==> config.mk <==
export PLATFORM = ihp-sg13g2
export DESIGN_NAME = multi_ch_timer
export DESIGN_NICKNAME = d
export VERILOG_FILES = /design/src/rtl/multi_ch_timer.sv
export SDC_FILE = /design/constraint.sdc
export NUM_CORES = 1
export LEC_CHECK = 0
export BUFFER_PORTS_ARGS = -buffer_cell sg13g2_buf_1
export CELL_PAD_IN_SITES_DETAIL_PLACEMENT = 1
export CELL_PAD_IN_SITES_GLOBAL_PLACEMENT = 1
export CORE_MARGIN = 25
export CORE_UTILIZATION = 35
export CTS_CLUSTER_SIZE = 6
export DETAILED_ROUTE_END_ITERATION = 16
export HOLD_SLACK_MARGIN = 0.03
export MAX_ROUTING_LAYER = Metal4
export PLACE_DENSITY_LB_ADDON = 0.1
export REMOVE_ABC_BUFFERS = 1
export SYNTH_ARGS = -nofsm -noshare
export SYNTH_HDL_FRONTEND = slang
export SYNTH_SLANG_ARGS = --single-unit
==> constraint.sdc <==
create_clock -name clk_i -period 3.4 [get_ports clk_i]
set_clock_uncertainty 0.1 [all_clocks]
set_input_delay 0.51 -clock clk_i [delete_from_list [all_inputs] [get_ports clk_i]]
set_output_delay 0.51 -clock clk_i [all_outputs]
set_load 0.02 [all_outputs]
==> src/rtl/multi_ch_timer.sv <==
// Multi-channel down-counting timer with a shared prescaler.
// Each channel is one-shot or periodic, with a tick pulse and a sticky irq.
module multi_ch_timer #(
    parameter int N_CH        = 4,
    parameter int CNT_WIDTH   = 8,
    parameter int PRESC_WIDTH = 8
) (
    input  logic                      clk_i,
    input  logic                      rst_i,
    input  logic [PRESC_WIDTH-1:0]    presc_i,
    input  logic                      wr_en_i,
    input  logic [((N_CH > 1) ? $clog2(N_CH) : 1)-1:0] wr_ch_i,
    input  logic [CNT_WIDTH-1:0]      wr_data_i,
    input  logic [N_CH-1:0]           start_i,
    input  logic [N_CH-1:0]           stop_i,
    input  logic [N_CH-1:0]           mode_i,
    input  logic [N_CH-1:0]           irq_clr_i,
    output logic [N_CH-1:0]           busy_o,
    output logic [N_CH-1:0]           tick_o,
    output logic [N_CH-1:0]           irq_o,
    output logic [N_CH*CNT_WIDTH-1:0] cnt_o
);

    localparam int CH_W = (N_CH > 1) ? $clog2(N_CH) : 1;

    typedef enum logic {
        IDLE = 1'b0,
        RUN  = 1'b1
    } state_e;

    logic [PRESC_WIDTH-1:0] presc_cnt_q;
    logic [PRESC_WIDTH-1:0] presc_cnt_d;
    logic                   strobe;

    // >= rather than == so a lowered divide value never forces a full wrap
    assign strobe      = (presc_cnt_q >= presc_i);
    assign presc_cnt_d = strobe ? '0 : presc_cnt_q + PRESC_WIDTH'(1);

    always_ff @(posedge clk_i or posedge rst_i) begin
        if (rst_i) begin
            presc_cnt_q <= '0;
        end else begin
            presc_cnt_q <= presc_cnt_d;
        end
    end

    for (genvar k = 0; k < N_CH; k++) begin : g_ch
        state_e               state_q, state_d;
        logic [CNT_WIDTH-1:0] cnt_q, cnt_d;
        logic [CNT_WIDTH-1:0] reload_q, reload_d;
        logic                 mode_q, mode_d;
        logic                 tick_q, tick_d;
        logic                 irq_q, irq_d;
        logic                 wr_sel;

        assign wr_sel = wr_en_i && (wr_ch_i == CH_W'(k));

        always_comb begin
            state_d  = state_q;
            cnt_d    = cnt_q;
            mode_d   = mode_q;
            tick_d   = 1'b0;
            reload_d = wr_sel ? wr_data_i : reload_q;
            irq_d    = tick_q | (irq_q & ~irq_clr_i[k]);
            // stop beats start and expiry; start loads the pre-write reload
            if (stop_i[k]) begin
                state_d = IDLE;
            end else if (start_i[k]) begin
                state_d = RUN;
                cnt_d   = reload_q;
                mode_d  = mode_i[k];
            end else if (state_q == RUN && strobe) begin
                if (cnt_q != '0) begin
                    cnt_d = cnt_q - CNT_WIDTH'(1);
                end else begin
                    tick_d = 1'b1;
                    if (mode_q) begin
                        cnt_d = reload_q;
                    end else begin
                        state_d = IDLE;
                    end
                end
            end
        end

        always_ff @(posedge clk_i or posedge rst_i) begin
            if (rst_i) begin
                state_q  <= IDLE;
                cnt_q    <= '0;
                reload_q <= '0;
                mode_q   <= 1'b0;
                tick_q   <= 1'b0;
                irq_q    <= 1'b0;
            end else begin
                state_q  <= state_d;
                cnt_q    <= cnt_d;
                reload_q <= reload_d;
                mode_q   <= mode_d;
                tick_q   <= tick_d;
                irq_q    <= irq_d;
            end
        end

        assign busy_o[k] = (state_q == RUN);
        assign tick_o[k] = tick_q;
        assign irq_o[k]  = irq_q;
        assign cnt_o[k*CNT_WIDTH +: CNT_WIDTH] = cnt_q;
    end

endmodule

==> results of run 1 <==
==> cells by family after synthesis <==
logic type	count (synthesis)	share of synthesized area (%)
flip-flops	88	50.0
multiplexers	39	8.21
XOR/XNOR	8	1.35
AO/OA/AOI/OAI	114	13.7
buffers and inverters	71	6.86
AND/OR/NAND/NOR	186	19.9
==> through the flow <==
step | std cells | total power [uW] | hold slack [ns]
floorplan | 466 | 2120 | 0.165
global placement | 574 | 2310 | 0.168
detailed placement | 574 | 2330 | 0.173
CTS | 599 | 3390 | 0.183
global route | 599 | 3510 | 0.189
finish | 599 | 3360 | 0.180
==> cells in the final DEF, fill, tap and decap left out, types with 16 or more instances in the layout <==
| master | instances |
|---|---|
| inv_1 | 38 |
| dfrbpq_1 | 88 |
| o21ai_1 | 51 |
| nand3_1 | 20 |
| a21oi_1 | 24 |
| nand2_1 | 19 |
| nor2_1 | 55 |
| buf_16 | 16 |
| mux2_1 | 39 |
| buf_1 | 108 |
==> power groups by stage <==
| stage | combinational [uW] | clock (uW) | sequential, uW |
|---|---|---|---|
| CTS | 511 | 1070 | 1810 |
| detailed placement | 507 | 0 | 1830 |
| global placement | 492 | 0 | 1820 |
| finish | 501 | 1050 | 1810 |
| global route | 560 | 1110 | 1840 |
| floorplan | 281 | 0 | 1830 |
==> routing by layer <==
layer | up-vias | GRT usage, %
Metal3 | 42 | 10.2
Metal4 | 0 | 0
Metal1 | 2005 | -
Metal2 | 1859 | 16.1
Metal5 | - | -
==> layout make-up <==
| cell class | count | area (um^2) | area share [%] |
|---|---|---|---|
| clock buffer | 17 | 749 | 7.66 |
| clock inverter | 8 | 43.5 | 0.445 |
| inverter | 31 | 171 | 1.74 |
| multi-input combinational | 347 | 3720 | 38.0 |
| sequential | 88 | 4310 | 44.1 |
| timing repair buffer | 108 | 784 | 8.02 |
==> worst max path at each step <==
stage                                   startpoint                            to
final                                   presc_i[2]  g_ch[2].cnt_q[5]$_DFFE_PP0P_
after global routing      presc_cnt_q[0]$_DFF_PP0_  g_ch[2].cnt_q[5]$_DFFE_PP0P_
after CTS                               presc_i[2]  g_ch[2].cnt_q[5]$_DFFE_PP0P_
after detailed placement                presc_i[2]  g_ch[2].cnt_q[5]$_DFFE_PP0P_
after global placement                  presc_i[2]  g_ch[2].cnt_q[5]$_DFFE_PP0P_
after floorplan                         presc_i[0]  g_ch[2].cnt_q[5]$_DFFE_PP0P_
==> critical path, cell delays in order <==
cell and delay [ns]:
buf_1 0.07, xor2_1 0.11, a221oi_1 0.10, a221oi_1 0.12, o21ai_1 0.46, buf_1 0.24, and3_1 0.26, a21oi_1 0.11
a221oi_1 0.15
==> registers in the layout, summed over array words and instances (netlist names) <==
name	count
g_ch.reload_q	32
g_ch.tick_q	4
g_ch.irq_q	4
presc_cnt_q	8
g_ch.mode_q	4
g_ch.cnt_q	32
g_ch.state_q	4
==> results.tsv, run 1 <==
stage	metric	value	unit
power	switching_share	23.1	%
grt	first_global_vias	4207	
clock_tree	cts-resized-gates	0	
worst_setup_path	reg2reg_from	presc_cnt_q[0]$_DFF_PP0_	
routing	drc	0	
routing	wl_metal3	9080	um
clock_tree	cts.sinks	88	
worst_setup_path	reg2reg_to	g_ch[2].cnt_q[5]$_DFFE_PP0P_	
grt	track_usage	8.88	%
synthesis	syn_inst	506	
cells_and_area	n_antenna_cell	0	
power	peakVddDrop	4.27	mV
placed_design	dp_hpwl	15500	um
sta	drv_slew	0	
cells_and_area	final_area	9780	um^2
sta	drv_fanout	1	
cells_and_area	nFillCells	1673	
routing	wl_metal2	10600	um
synthesis	avgSynthCellArea	17.0	um^2
worst_setup_path	critPathKind	in -> reg	
run	maxCapViolCount	0	
worst_setup_path	cp-end-kind	register	
worst_setup_path	cp-start-kind	input port	
power	p_seq_share	53.9	%
worst_setup_path	crit_required	3.46	ns
status	violations	fanout limit	
clock_tree	cts_buffers	17	
worst_setup_path	r2r_slack	1.38	ns
clock_tree	postCtsSetupRepairBufs	0	
cells_and_area	layout.nets	630	
clock_tree	cts_max_level	4	
routing	highest_layer	Metal4	
sta	finalSetupViolCount	0	
power	power.internal	2580	uW
routing	totalWireLength	19900	um
synthesis	synthTopCellsByCount	88 x dfrbpq_1, 55 x nor2_1, 51 x o21ai_1	
sta	grt_setup_unrepaired	false	
min_path	hp-start	g_ch[1].tick_q$_DFF_PP0_	
cells_and_area	drive_gt1_share	5.68	%
floorplan	die_h	207	um
placed_design	finalWeightedCongestion	0.636	
sta	slew_headroom	72.6	%
sta	worstMarginPinSlew	0.686	ns
placed_design	placed_cell_area	8980	um^2
worst_setup_path	path_max_fanout	8	
grt	overflow	0	
clock_tree	tritoncts	done	
synthesis	synth_seq_area_share	50.0	%
routing	drt_iter0_markers	290	
power	leakage	0.908	uW
clock_tree	worst_skew_pair.late_latency	0.30	ns
power	power.share.clock	31.2	%
floorplan	die_area	42800	um^2
synthesis	yosysTopAreaCellShare	50.0	%
routing	wl_per_cell	33.2	um
worst_setup_path	reg2reg_depth	8	
floorplan	pin_count	81	
cells_and_area	final_core_util	40.3	%
floorplan	initial_core_util	35.6	%
synthesis	ys_types	37	
clock_tree	cts_root_buf	buf_8	
sta	finalCritPeriodShare	60.9	%
grt	grt_max_degree	17	
synthesis	synthFlopType	dfrbpq_1	
power	p_sw	776	uW
floorplan	die_w	207	um
synthesis	synth.area.top_cells	dfrbpq_1 50%, mux2_1 8.2%, o21ai_1 5.4%	
routing	dr_wl_metal4	210	um
floorplan	core	24300	um^2
floorplan	num_rows	41	
synthesis	synth-seq-cells	88	
routing	dr.pass1.iters	5	
sta	layout_min_cycle_time	2.07	ns
worst_setup_path	critPathArrivalTime	2.13	ns
clock_tree	clock_path_buffers	2	
clock_tree	hold_buffers	0	
placed_design	numPortBuffers	80	
routing	vias	3906	
synthesis	yosys_warnings	1	
routing	ant_nets	0	
placed_design	place_ws	0.993	ns
cells_and_area	syn2layout_area_growth	13.4	%
power	powerDensity	343	nW/um^2
grt	antenna_found_initial	0	
sta	fmax	483	MHz
synthesis	synth_most_common_cell	dfrbpq_1	
power	pwr-share-comb	14.9	%
sta	setup_tns	0	ns
status	status	finished with violations	
clock_tree	cts.clk_slew.worst_paths	0.03	ns
synthesis	syn_area	8620	um^2
synthesis	yosys.area.top_type	dfrbpq_1	
sta	final-hold-violation-count	0	
min_path	hold_end	g_ch[1].irq_q$_DFF_PP0_	
grt	grt_first_pass_wirelength	30500	um
min_path	hp-class	reg -> reg	
sta	layout_setup_ws	1.33	ns
routing	routed_via_density	6.52	
min_path	worstHoldPathCells	1	
floorplan	tapCellCount	0	
Power figures use the tool's default switching activity.
==> run 2: changes to the inputs <==
clock period = 1.66 ns   (was 3.4 ns; I/O delays follow)
==> results.tsv, run 2 (same netlist as run 1, synthesis figures left out) <==
stage	metric	value	unit	change
status	status	finished with violations		
status	violations	fanout limit		
cells_and_area	final_common_cell	buf_1		
routing	drt_iter0_markers	241		-17%
cells_and_area	final_cell_mix	129 x buf_1, 87 x dfrbpq_1, 54 x nor2_1		
worst_setup_path	reg2reg_from	presc_cnt_q[2]$_DFF_PP0_		
clock_tree	cts.clk_slew.worst_paths	0.03	ns	about the same
placed_design	numPortBuffers	80		unchanged
routing	totalWireLength	19800	um	-0.31%
worst_setup_path	critPathKind	reg -> reg		
power	p_total	6930	uW	+110%
clock_tree	clock_path_buffers	2		unchanged
sta	fmax	642	MHz	
grt	overflow	0		unchanged
placed_design	dp.cells	601		+4.7%
cells_and_area	n_antenna_cell	0		unchanged
power	power.internal	5340	uW	+110%
power	switching_share	23.0	%	-0.11 points
floorplan	die_area	42800	um^2	unchanged
sta	worstMarginPinSlew	0.345	ns	-0.342 ns
worst_setup_path	slowest_delay	0.21	ns	-0.25 ns
cells_and_area	top_regs	g_ch.cnt_q (32), g_ch.reload_q (32), presc_cnt_q (8)		
worst_setup_path	reg2reg_depth	9		+1
routing	drc	0		unchanged
routing	dr.pass1.iters	4		-1
worst_setup_path	cp-start-kind	register		
sta	drv_slew	0		unchanged
grt	antenna_found_initial	0		unchanged
worst_setup_path	slowest_stage	dfrbpq_2		
sta	layout_setup_ws	0.102	ns	-1.23 ns
floorplan	core	24300	um^2	unchanged
placed_design	dp_hpwl	15500	um	+0.19%
cells_and_area	syn2layout_area_growth	18.0	%	
floorplan	tapCellCount	0		unchanged
placed_design	place_ws	-0.103	ns	-1.10 ns
cells_and_area	final_area	10200	um^2	+4.1%
grt	track_usage	8.82	%	-0.057 points
cells_and_area	seq_area	4310	um^2	about the same
sta	finalCritPeriodShare	93.8	%	
cells_and_area	multi_input_area	3730	um^2	+0.29%
power	peakVddDrop	4.79	mV	+12%
floorplan	pin_count	81		unchanged
cells_and_area	nFillCells	1685		+0.72%
power	powerDensity	681	nW/um^2	+99%
sta	finalSetupViolCount	0		unchanged
min_path	hp-class	in -> reg		
power	p_sw	1600	uW	+110%
floorplan	die_h	207	um	unchanged
cells_and_area	drive_gt1_share	8.16	%	+2.5 points
min_path	worstHoldPathCells	2		+1
worst_setup_path	worstPathCellList	xor2_1 > a221oi_1 > a221oi_1 > o21ai_1 > buf_2 > buf_4 > and3_2 > a21oi_1 > a221oi_1		
placed_design	finalWeightedCongestion	0.634		-0.31%
worst_setup_path	path_common_cell	a221oi_1		
routing	vias	4058		+3.9%
floorplan	die_w	207	um	unchanged
cells_and_area	layout.nets	668		+6.0%
routing	ant_nets	0		unchanged
placed_design	placed_cell_area	9230	um^2	+2.8%
power	leakage	0.880	uW	-3.1%
power	power.share.clock	30.8	%	-0.4 points
power	p_seq_share	53.1	%	-0.8 points
routing	routed_via_density	6.37		-2.3%
clock_tree	cts_buffers	17		unchanged
clock_tree	cts_max_level	4		unchanged
worst_setup_path	startpoint	presc_cnt_q[2]$_DFF_PP0_		
sta	layout_min_cycle_time	1.56	ns	
sta	final-hold-violation-count	0		unchanged
grt	first_global_vias	4346		+3.3%
worst_setup_path	crit_required	1.71	ns	-1.75 ns
sta	slew_headroom	86.3	%	+14 points
worst_setup_path	path_max_fanout	7		-1
grt	grt_max_degree	17		unchanged
cells_and_area	stdcell_count	637		+6.3%
sta	drv_fanout	1		unchanged
worst_setup_path	critPathArrivalTime	1.61	ns	-0.52 ns
power	pwr-share-comb	16.1	%	+1.2 points
min_path	hp-start	mode_i[2]		
worst_setup_path	cp-end-kind	register		
floorplan	num_rows	41		unchanged
sta	hold_slack	0.0447	ns	-0.135 ns
clock_tree	cts.sinks	88		unchanged
clock_tree	worst_skew_pair.late_latency	0.31	ns	about the same
routing	wl_per_cell	31.2	um	-6.3%
clock_tree	tritoncts	done		
clock_tree	cts_root_buf	buf_8		
run	maxCapViolCount	0		unchanged
grt	grt_first_pass_wirelength	30300	um	-0.78%
floorplan	initial_core_util	35.6	%	unchanged
[run 2: metrics by stage]
stage	TNS, ns	utilization (%)
after floorplan	-50.31	-
after global placement	-0.168	38.1
after detailed placement	-0.873	38.1
after CTS	-0.00687	41.6
after global routing	-0.00303	42.0
final	0	42.0
[run 2: final timing paths]
kind / to / slack [ns]
worst min register to register: g_ch[3].irq_q$_DFF_PP0_ / 0.18
max in group asynchronous: g_ch[3].cnt_q[6]$_DFFE_PP0P_ / 0.87
worst max-delay path: g_ch[2].cnt_q[5]$_DFFE_PP0P_ / 0.10
worst min-delay path: g_ch[2].mode_q$_DFFE_PP0P_ / 0.04
min in group asynchronous: g_ch[0].cnt_q[6]$_DFFE_PP0P_ / 0.25
worst max register to register: g_ch[2].cnt_q[5]$_DFFE_PP0P_ / 0.10
[run 2: what timing repair did]
item                                    4_1_cts  5_1_grt
endpoints found under the setup margin        2       32
pin swaps                                     1        4
endpoints found under the hold margin         4        1
setup buffers                                 1        5
resized for setup                             0        8
hold buffers                                  4        1
[run 2: cell type report]
class | instances | area share, %
clock buffers | 17 | 7.36
clock inverters | 8 | 0.428
inverters | 31 | 1.69
multi-input cells | 347 | 36.7
flip-flops and latches | 88 | 42.4
repair buffers | 146 | 11.5
[run 2: power by group through the flow]
stage          combinational (uW)  clock [uW]  sequential (uW)
6_report                     1120        2140             3680
5_1_grt                      1260        2260             3720
4_1_cts                      1130        2170             3680
3_5_place_dp                 1120           0             3700
3_3_place_gp                 1090           0             3700
2_1_floorplan                 575           0             3760
[run 2: critical path, delay by kind of cell, from the launching register on]
family / cells / cell delay, ns
flops: 1 / 0.21
simple gates: 1 / 0.19
compound gates: 5 / 0.60
xor+xnor: 1 / 0.10
buf+inv: 2 / 0.22
[run 2: metal layers]
layer / up-vias / GRT usage, % / wire [um]
Metal2: 1920 / 15.9 / 10700
Metal4: 0 / 0 / 249
Metal5: - / - / 0
Metal3: 48 / 10.2 / 8930
Metal1: 2090 / - / -
==> run 3: changes to the inputs <==
CORE_UTILIZATION = 41   (was 35)
GPL_TIMING_DRIVEN = 1   (was default)
==> results.tsv, run 3 (same netlist as run 1, synthesis figures left out) <==
stage	metric	value	unit	change
min_path	hp-class	in -> reg		
floorplan	die_w	195	um	-5.8%
routing	totalWireLength	19000	um	-4.2%
grt	grt_max_degree	17		unchanged
sta	fmax	650	MHz	+1.2%
sta	finalSetupViolCount	0		unchanged
sta	worstMarginPinSlew	0.318	ns	-0.0267 ns
placed_design	finalWeightedCongestion	0.634		about the same
worst_setup_path	cp-end-kind	register		
routing	wl_per_cell	30.7	um	-1.6%
status	status	finished with violations		
cells_and_area	final_common_cell	buf_1		
worst_setup_path	path_max_fanout	7		unchanged
sta	final-hold-violation-count	0		unchanged
cells_and_area	layout.nets	651		-2.5%
grt	grt_first_pass_wirelength	30400	um	+0.36%
worst_setup_path	critPathArrivalTime	1.61	ns	about the same
worst_setup_path	slowest_stage	dfrbpq_1		
cells_and_area	syn2layout_area_growth	16.3	%	
routing	routed_via_density	6.34		-0.42%
power	peakVddDrop	3.33	mV	-30%
cells_and_area	nFillCells	1347		-20%
worst_setup_path	path_common_cell	o21ai_1		
sta	slew_headroom	87.3	%	+1.1 points
status	violations	fanout limit		
sta	drv_fanout	1		unchanged
routing	drc	0		unchanged
routing	vias	3933		-3.1%
grt	antenna_found_initial	0		unchanged
clock_tree	cts_max_level	4		unchanged
floorplan	num_rows	37		-9.8%
routing	dr.pass1.iters	4		unchanged
cells_and_area	n_antenna_cell	0		unchanged
routing	drt_iter0_markers	190		-21%
placed_design	dp_hpwl	14900	um	-3.5%
cells_and_area	top_regs	g_ch.cnt_q (32), g_ch.reload_q (32), presc_cnt_q (8)		
sta	setup_tns	0	ns	unchanged
sta	finalCritPeriodShare	92.7	%	-1.1 points
clock_tree	cts.clk_slew.worst_paths	0.03	ns	about the same
floorplan	core	20200	um^2	-17%
floorplan	pin_count	81		unchanged
placed_design	numPortBuffers	80		unchanged
clock_tree	worst_skew_pair.late_latency	0.29	ns	-0.02 ns
clock_tree	tritoncts	done		
grt	track_usage	9.42	%	+0.60 points
placed_design	dp.cells	591		-1.7%
worst_setup_path	r2r_slack	0.12	ns	+0.02 ns
worst_setup_path	critPathKind	reg -> reg		
floorplan	tapCellCount	0		unchanged
cells_and_area	drive_gt1_share	8.39	%	+0.22 points
floorplan	initial_core_util	42.7	%	+7.1 points
cells_and_area	stdcell_count	620		-2.7%
worst_setup_path	crit_required	1.73	ns	+0.02 ns
power	leakage	0.641	uW	-27%
clock_tree	cts_root_buf	buf_8		
clock_tree	cts.sinks	88		unchanged
routing	ant_nets	0		unchanged
sta	grt_setup_unrepaired	true		
worst_setup_path	cp-start-kind	register		
cells_and_area	final_core_util	49.6	%	+7.7 points
grt	overflow	0		unchanged
cells_and_area	final_cell_mix	114 x buf_1, 87 x dfrbpq_1, 54 x nor2_1		
clock_tree	cts_buffers	17		unchanged
clock_tree	clock_path_buffers	2		unchanged
sta	drv_slew	0		unchanged
power	powerDensity	688	nW/um^2	+1.0%
sta	layout_min_cycle_time	1.54	ns	-0.0188 ns
worst_setup_path	worstPathCellList	inv_1 > a221oi_1 > a221oi_1 > o21ai_1 > buf_2 > buf_4 > buf_1 > nand3_1 > o21ai_1 > o21ai_1		
floorplan	die_area	38000	um^2	-11%
floorplan	die_h	195	um	-5.8%
run	maxCapViolCount	0		unchanged
grt	first_global_vias	4393		+1.1%
worst_setup_path	slowest_delay	0.22	ns	about the same
-- run 3: cell types whose count changed in the layout (fill, tap and decap cells not counted) --
cell | before | now
buf_1 | 129 | 114
dlygate4sd3_1 | 5 | 3
a21oi_1 | 24 | 23
a21oi_2 | 3 | 4
and2_1 | 12 | 11
and2_2 | 0 | 1
buf_2 | 8 | 9
buf_4 | 2 | 1
inv_1 | 37 | 38
inv_2 | 2 | 1
nand2b_1 | 11 | 12
nand2b_2 | 3 | 2
-- run 3: path summary, 6_finish.rpt --
| check | from | endpoint | depth (start not counted) |
|---|---|---|---|
| min in group asynchronous | rst_i | g_ch[0].mode_q$_DFFE_PP0P_ | 2 |
| max in group asynchronous | rst_i | g_ch[2].reload_q[5]$_DFFE_PP0P_ | 4 |
| worst min register to register | g_ch[3].tick_q$_DFF_PP0_ | g_ch[3].irq_q$_DFF_PP0_ | 1 |
| worst min-delay path | mode_i[3] | g_ch[3].mode_q$_DFFE_PP0P_ | 2 |
| worst max-delay path | presc_cnt_q[1]$_DFF_PP0_ | g_ch[1].cnt_q[7]$_DFFE_PP0P_ | 10 |
| worst max register to register | presc_cnt_q[1]$_DFF_PP0_ | g_ch[1].cnt_q[7]$_DFFE_PP0P_ | 10 |
-- run 3: worst max-delay path: cells and delay by family (launching register included) --
family	cells	cell delay, ns
buffers and inverters	4	0.43
and+or+nand+nor	1	0.13
DFF	1	0.22
AOI/OAI and AO/OA	5	0.53
-- run 3: stage by stage --
stage	area, um^2	setup slack (ns)	hold slack (ns)	total power, uW
after global placement	9160	-0.00504	0.165	4760
after global routing	10000	-0.0230	0.0353	7210
after detailed placement	9160	-0.103	0.174	4800
after CTS	10000	0.0297	0.0393	6970
after floorplan	8200	-0.485	0.165	4330
final	10000	0.121	0.0505	6900
-- run 3: what timing repair did --
action	CTS	global route
pin swaps	1	3
gates resized for setup	0	7
hold buffers	3	0
setup buffers	1	0
setup endpoints to repair	8	17
endpoints found under the hold margin	3	0
-- run 3: layout make-up --
class                           count  area [um^2]  area share, %
Clock buffer                       17          749           7.47
Clock inverter                      8         43.5          0.434
Inverter                           31          171           1.70
Multi-Input combinational cell    347         3730           37.2
Sequential cell                    88         4310           43.0
Timing Repair Buffer              129         1020           10.2
-- run 3: per-layer routing --
layer	wire [um]	share of wire (%)	track usage, %
Metal2	10300	54	16.9
Metal3	8650	46	10.9
Metal4	89	0.47	0
Metal5	0	0	-
-- run 3: report_power, final --
part	switching, uW	total, uW	internal (uW)
Combinational	612	1070	461
Clock	671	2130	1460
Sequential	294	3700	3410
